File: src/rtl/ps2_host_tx_if.sv
// Command handshake between the game-control logic and the PS/2 host transmitter.
// The master issues bytes, the slave (transmitter) reports ready/busy and completion.
interface ps2_host_tx_if;
  logic [7:0] tx_data;
  logic       tx_valid;
  logic       tx_ready;
  logic       busy;
  logic       done;
  logic       err;

  modport master (
    output tx_data,
    output tx_valid,
    input  tx_ready,
    input  busy,
    input  done,
    input  err
  );

  modport slave (
    input  tx_data,
    input  tx_valid,
    output tx_ready,
    output busy,
    output done,
    output err
  );
endinterface

File: src/rtl/ps2_host_tx.sv
// Host-to-device PS/2 transmitter: request-to-send, 11-bit frame clocked by the device,
// ACK check and line-idle wait, with open-drain pull-low enables on both pins.
module ps2_host_tx #(
  parameter int unsigned INHIBIT_CYCLES = 12000,
  parameter int unsigned SETUP_CYCLES   = 100,
  parameter int unsigned TIMEOUT_CYCLES = 2000000,
  parameter int unsigned CNT_W          = 21
) (
  input  logic         clk,
  input  logic         clrn,
  ps2_host_tx_if.slave host,
  input  logic         ps2_clk_in,
  input  logic         ps2_data_in,
  output logic         ps2_clk_oe,
  output logic         ps2_data_oe
);

  typedef enum logic [2:0] {
    StIdle,
    StInhibit,
    StStart,
    StSend,
    StAck,
    StWaitIdle,
    StDone,
    StError
  } state_e;

  localparam logic [CNT_W-1:0] InhibitLast = CNT_W'(INHIBIT_CYCLES - 1);
  localparam logic [CNT_W-1:0] SetupLast   = CNT_W'(SETUP_CYCLES - 1);
  localparam logic [CNT_W-1:0] TimeoutLast = CNT_W'(TIMEOUT_CYCLES - 1);

  state_e           state_q, state_d;
  logic [2:0]       clk_sync_q, data_sync_q;
  logic [CNT_W-1:0] cnt_q, cnt_d;
  logic [3:0]       idx_q, idx_d;
  logic [10:0]      frame_q, frame_d;

  logic fall;
  logic timeout;
  logic tx_ready_c, busy_c, done_c, err_c;
  logic clk_oe_c, data_oe_c;

  // sync[0] is the newest sample; sync[2] the oldest.
  assign fall    = clk_sync_q[2] & ~clk_sync_q[1];
  assign timeout = (cnt_q == TimeoutLast);

  always_ff @(posedge clk or negedge clrn) begin
    if (!clrn) begin
      clk_sync_q  <= 3'b111;
      data_sync_q <= 3'b111;
    end else begin
      clk_sync_q  <= {clk_sync_q[1:0], ps2_clk_in};
      data_sync_q <= {data_sync_q[1:0], ps2_data_in};
    end
  end

  always_ff @(posedge clk or negedge clrn) begin
    if (!clrn) begin
      state_q <= StIdle;
      cnt_q   <= '0;
      idx_q   <= '0;
      frame_q <= '0;
    end else begin
      state_q <= state_d;
      cnt_q   <= cnt_d;
      idx_q   <= idx_d;
      frame_q <= frame_d;
    end
  end

  always_comb begin
    state_d = state_q;
    cnt_d   = cnt_q;
    idx_d   = idx_q;
    frame_d = frame_q;
    unique case (state_q)
      StIdle: begin
        if (host.tx_valid) begin
          // Frame LSB first: start 0, data, odd parity, stop 1.
          frame_d = {1'b1, ~^host.tx_data, host.tx_data, 1'b0};
          cnt_d   = '0;
          state_d = StInhibit;
        end
      end
      StInhibit: begin
        if (cnt_q == InhibitLast) begin
          cnt_d   = '0;
          state_d = StStart;
        end else begin
          cnt_d = cnt_q + 1'b1;
        end
      end
      StStart: begin
        if (cnt_q == SetupLast) begin
          cnt_d   = '0;
          idx_d   = '0;
          state_d = StSend;
        end else begin
          cnt_d = cnt_q + 1'b1;
        end
      end
      StSend: begin
        cnt_d = cnt_q + 1'b1;
        if (timeout) begin
          state_d = StError;
        end else if (fall) begin
          idx_d = idx_q + 1'b1;
          if (idx_q == 4'd9) begin
            state_d = StAck;
          end
        end
      end
      StAck: begin
        cnt_d = cnt_q + 1'b1;
        if (timeout) begin
          state_d = StError;
        end else if (fall) begin
          state_d = data_sync_q[1] ? StError : StWaitIdle;
        end
      end
      StWaitIdle: begin
        cnt_d = cnt_q + 1'b1;
        if (timeout) begin
          state_d = StError;
        end else if (clk_sync_q[1] && data_sync_q[1]) begin
          state_d = StDone;
        end
      end
      StDone:  state_d = StIdle;
      StError: state_d = StIdle;
      default: state_d = StIdle;
    endcase
  end

  // Outputs decode the registered state only, so reset releases the lines immediately.
  always_comb begin
    tx_ready_c = 1'b0;
    busy_c     = 1'b1;
    done_c     = 1'b0;
    err_c      = 1'b0;
    clk_oe_c   = 1'b0;
    data_oe_c  = 1'b0;
    unique case (state_q)
      StIdle: begin
        tx_ready_c = 1'b1;
        busy_c     = 1'b0;
      end
      StInhibit: clk_oe_c = 1'b1;
      StStart: begin
        clk_oe_c  = 1'b1;
        data_oe_c = 1'b1;
      end
      StSend:     data_oe_c = ~frame_q[idx_q];
      StAck:      data_oe_c = 1'b0;
      StWaitIdle: data_oe_c = 1'b0;
      StDone:     done_c    = 1'b1;
      StError:    err_c     = 1'b1;
      default: begin
        tx_ready_c = 1'b0;
      end
    endcase
  end

  assign host.tx_ready = tx_ready_c;
  assign host.busy     = busy_c;
  assign host.done     = done_c;
  assign host.err      = err_c;
  assign ps2_clk_oe    = clk_oe_c;
  assign ps2_data_oe   = data_oe_c;

endmodule

File: src/flat_wrapper.sv
// flat-port wrapper written by rule: the top's interface ports become plain ports
module ps2_host_tx_flat 
#(
  parameter int unsigned INHIBIT_CYCLES = 12000,
  parameter int unsigned SETUP_CYCLES   = 100,
  parameter int unsigned TIMEOUT_CYCLES = 2000000,
  parameter int unsigned CNT_W          = 21
)
  (clk, clrn, ps2_clk_in, ps2_data_in, ps2_clk_oe, ps2_data_oe, host_tx_data, host_tx_valid, host_tx_ready, host_busy, host_done, host_err);
  ps2_host_tx_if host_i ();
  input  logic clk;
  input  logic clrn;
  input  logic ps2_clk_in;
  input  logic ps2_data_in;
  output logic ps2_clk_oe;
  output logic ps2_data_oe;
  input wire logic [$bits(host_i.tx_data)-1:0] host_tx_data;
  input wire logic [$bits(host_i.tx_valid)-1:0] host_tx_valid;
  output wire logic [$bits(host_i.tx_ready)-1:0] host_tx_ready;
  output wire logic [$bits(host_i.busy)-1:0] host_busy;
  output wire logic [$bits(host_i.done)-1:0] host_done;
  output wire logic [$bits(host_i.err)-1:0] host_err;
  assign host_i.tx_data = host_tx_data;
  assign host_i.tx_valid = host_tx_valid;
  assign host_tx_ready = host_i.tx_ready;
  assign host_busy = host_i.busy;
  assign host_done = host_i.done;
  assign host_err = host_i.err;
  ps2_host_tx #(.INHIBIT_CYCLES(INHIBIT_CYCLES), .SETUP_CYCLES(SETUP_CYCLES), .TIMEOUT_CYCLES(TIMEOUT_CYCLES), .CNT_W(CNT_W)) u_core (.clk(clk), .clrn(clrn), .host(host_i), .ps2_clk_in(ps2_clk_in), .ps2_data_in(ps2_data_in), .ps2_clk_oe(ps2_clk_oe), .ps2_data_oe(ps2_data_oe));
endmodule
File: config.mk
export PLATFORM = ihp-sg13g2
export DESIGN_NAME = ps2_host_tx_flat
export DESIGN_NICKNAME = d
export VERILOG_FILES = /design/src/rtl/ps2_host_tx_if.sv /design/src/rtl/ps2_host_tx.sv /design/src/flat_wrapper.sv
export SDC_FILE = /design/constraint.sdc
export NUM_CORES = 1
export LEC_CHECK = 0
export BUFFER_PORTS_ARGS = -buffer_cell sg13g2_buf_4
export CAP_MARGIN = 5
export CORE_MARGIN = 30
export CORE_UTILIZATION = 50
export CTS_BUF_LIST = sg13g2_buf_4 sg13g2_buf_8
export DETAILED_ROUTE_END_ITERATION = 7
export PLACE_DENSITY = 0.75
export SLEW_MARGIN = 10
export SYNTH_ARGS = -nofsm -noshare
export SYNTH_HDL_FRONTEND = slang
export SYNTH_SLANG_ARGS = --single-unit
File: constraint.sdc
create_clock -name clk -period 1.75 [get_ports clk]
set_input_delay 0.0875 -clock clk [delete_from_list [all_inputs] [get_ports clk]]
set_output_delay 0.0875 -clock clk [all_outputs]
set_load 0.02 [all_outputs]
==> results.json <==
{
  "cts_resized": 0,
  "setup_viol": 0,
  "worstPathArrival_ns": 1.58,
  "io_pins": 19,
  "vias": 2013,
  "cp-start-kind": "flop",
  "yosys.cell_types.count": 33,
  "yosysWarningCount": 1,
  "cp.required_ns": 1.87,
  "drtAntennaViolNets": 0,
  "power_density_mw_per_mm2": 633,
  "final.min_clock_period_ns": 1.47,
  "worst_pin_slew_ns": 0.361,
  "slew_headroom": 0.856,
  "htreeDepth": 3,
  "fin_nets": 324,
  "yosysTopAreaCellShare": 0.472,
  "synth_fp_nets": 285,
  "cts_buffers": 9,
  "drt_first_pass_iters": 4,
  "grt_max_degree": 9,
  "syn-instance-count": 272,
  "fmax_mhz": 682,
  "path_class": "reg2reg",
  "grt_setup_unrepaired": "false",
  "start_util": 0.523,
  "synth_area_leaders": "dfrbpq_1 (47%), nor2_1 (5.7%), xnor2_1 (4.6%), mux2_1 (3.7%), xor2_1 (3.6%)",
  "finalWirelength_um": 7330,
  "n_antenna_cell": 0,
  "port_buffers": 18,
  "n_tap_cell": 0,
  "post-route-util": 0.580,
  "cts_sinks": 43,
  "ys_seq_area_frac": 0.472,
  "syn_to_final_growth_pct": 11.1,
  "finalClockSkew_ns": 0.00793,
  "ys_seq_elements": 43,
  "layout-drive-gt1-share": 0.102,
  "syn_avg_cell_area_um2": 16.4,
  "grt.total_usage": 0.0437,
  "ir_worst_vdd_mv": 4.32,
  "clock_path_buffers": 2,
  "cts_tree": "done",
  "end_kind": "flop",
  "dpl-instance-area_mm2": 0.00476,
  "grt_pass1_wl_um": 12100,
  "clk_pin_slew_ns": 0.05,
  "core_mm2": 0.00853,
  "maxCapViolations": 0,
  "syn_area_mm2": 0.00446,
  "antenna_found_initial": 0,
  "drc": 0,
  "clkLatencyLatePin_ns": 0.23,
  "status": "finished, final reports clean",
  "viasPerCell": 6.41,
  "grt_pass1_vias": 2093,
  "die_area_mm2": 0.0239,
  "yosysTopAreaCell": "dfrbpq_1",
  "cts_root_buf": "buf_4",
  "hold_class": "in2async",
  "place_congestion": 0.498,
  "hold_viol_final": 0,
  "die_w_um": 154,
  "synth_flop_cell": "dfrbpq_1",
  "wl_per_cell_um": 23.3,
  "cp_max_fo": 8,
  "power_leakage_nw": 246,
  "rows": 24,
  "grt.overflow.total": 0,
  "die_h_um": 154,
  "finalInstanceArea_mm2": 0.00495,
  "postCtsSetupBuffers": 0,
  "drv_fanout": 0,
  "finalMaxSlewViolations": 0,
  "drt-initial-drc-count": 92,
  "period_share": 0.837,
  "dpl.hpwl_um": 5600,
  "finalSetupTns_ns": 0
}
==> final timing paths <==
kind,to,slack [ns],depth (start not counted),from
worst max-delay path,u_core.state_q[1],0.28,7,u_core.cnt_q[3]
worst min-delay path,u_core.cnt_q[8],0.06,1,clrn
worst max register to register,u_core.state_q[1],0.28,7,u_core.cnt_q[3]
worst min register to register,u_core.clk_sync_q[1],0.19,0,u_core.clk_sync_q[0]
max in group asynchronous,u_core.cnt_q[4],1.12,3,clrn
min in group clk,u_core.frame_q[4],0.06,2,host_tx_data[3]
==> logic make-up (layout without fill, tap and decap cells) <==
| family | count (synthesis) | in the layout | synth area share |
|---|---|---|---|
| xor+xnor | 25 | 25 | 0.0814 |
| buf+inv | 21 | 63 | 0.0325 |
| flops | 43 | 43 | 0.472 |
| compound gates | 37 | 37 | 0.0801 |
| simple gates | 135 | 135 | 0.280 |
| mux | 11 | 11 | 0.0537 |
==> synth_stat cells, types with 2 or more instances <==
cell type,count
dfrbpq_1,43
nor2_1,35
nand2_1,21
o21ai_1,16
a21oi_1,15
nand3_1,15
xnor2_1,14
inv_1,13
xor2_1,11
nor3_1,10
nor4_1,10
and2_1,9
mux2_1,9
nand2b_1,6
and4_1,5
buf_1,5
nand4_1,4
nand3b_1,3
nor2b_1,3
or2_1,3
or4_1,3
a21o_1,2
a221oi_1,2
a22oi_1,2
and3_1,2
and4_2,2
buf_4,2
mux4_1,2
==> repair_timing <==
action / 4_1_cts / 5_1_grt
hold buffers: 2 / 0
hold endpoints to repair: 2 / 0
setup endpoints to repair: 0 / 0
==> area by class of cell <==
| type | instances | area, µm² |
|---|---|---|
| Clock buffer | 9 | 131 |
| Clock inverter | 5 | 27.2 |
| Fill cell | 470 | 3580 |
| Inverter | 13 | 70.8 |
| Multi-Input combinational cell | 208 | 2210 |
| Sequential cell | 43 | 2110 |
| Timing Repair Buffer | 36 | 410 |
==> power breakdown <==
group          switching, W  internal (W)  total [W]
combinational      0.000434      0.000433   0.000867
clock              0.000220      0.000197   0.000418
sequential         0.000180       0.00167    0.00185
total              0.000835       0.00230    0.00314
==> per-layer routing <==
metal   routed length (µm)  up-vias  part of all wire  GRT usage
Metal5                  32        -            0.0044          0
Metal4                 318        2             0.043    0.00266
Metal3                3350       46              0.46     0.0718
Metal2                3620      897              0.49      0.104
Metal1                   -     1068                 -          -
==> through the flow <==
stage	instances	hold WS, ns	power (W)	setup WS (ns)
after CTS	314	0.0351	0.00317	0.279
after detailed placement	298	0.186	0.00273	0.299
final	314	0.0563	0.00314	0.285
after global routing	314	0.0266	0.00330	0.134
after global placement	298	0.187	0.00271	0.326
after floorplan	272	0.138	0.00247	0.417
==> registers in the layout, summed over array words and instances, names as in the netlist <==
| register | cells |
|---|---|
| u_core.state_q | 3 |
| u_core.frame_q | 10 |
| u_core.idx_q | 4 |
| u_core.data_sync_q | 2 |
| u_core.cnt_q | 21 |
| u_core.clk_sync_q | 3 |
==> critical path, cell delays in order, from the launching register on <==
cell,delay (ns)
dfrbpq_1,0.25
nand4_1,0.23
nor2_1,0.17
nand3_1,0.20
buf_1,0.18
and2_1,0.10
nor3_1,0.11
a21o_1,0.12
==> placed cells by master, fill, tap and decap left out, drive strengths merged <==
master       count
or4              3
dlygate4sd3      2
nor3            10
and4             7
o21ai           16
nand3b           3
a221oi           2
a21o             2
dfrbpq          43
or3              1
nand4            4
a22oi            2
nor2            35
and3             2
or2              3
mux2             9
nand3           15
xor2            11
nor2b            3
inv             18
buf             43
nor4            11
a21oi           15
nand2           22
xnor2           14
and2             9
mux4             2
nand2b           7
Note: power is estimated with default switching activity, not from simulation.
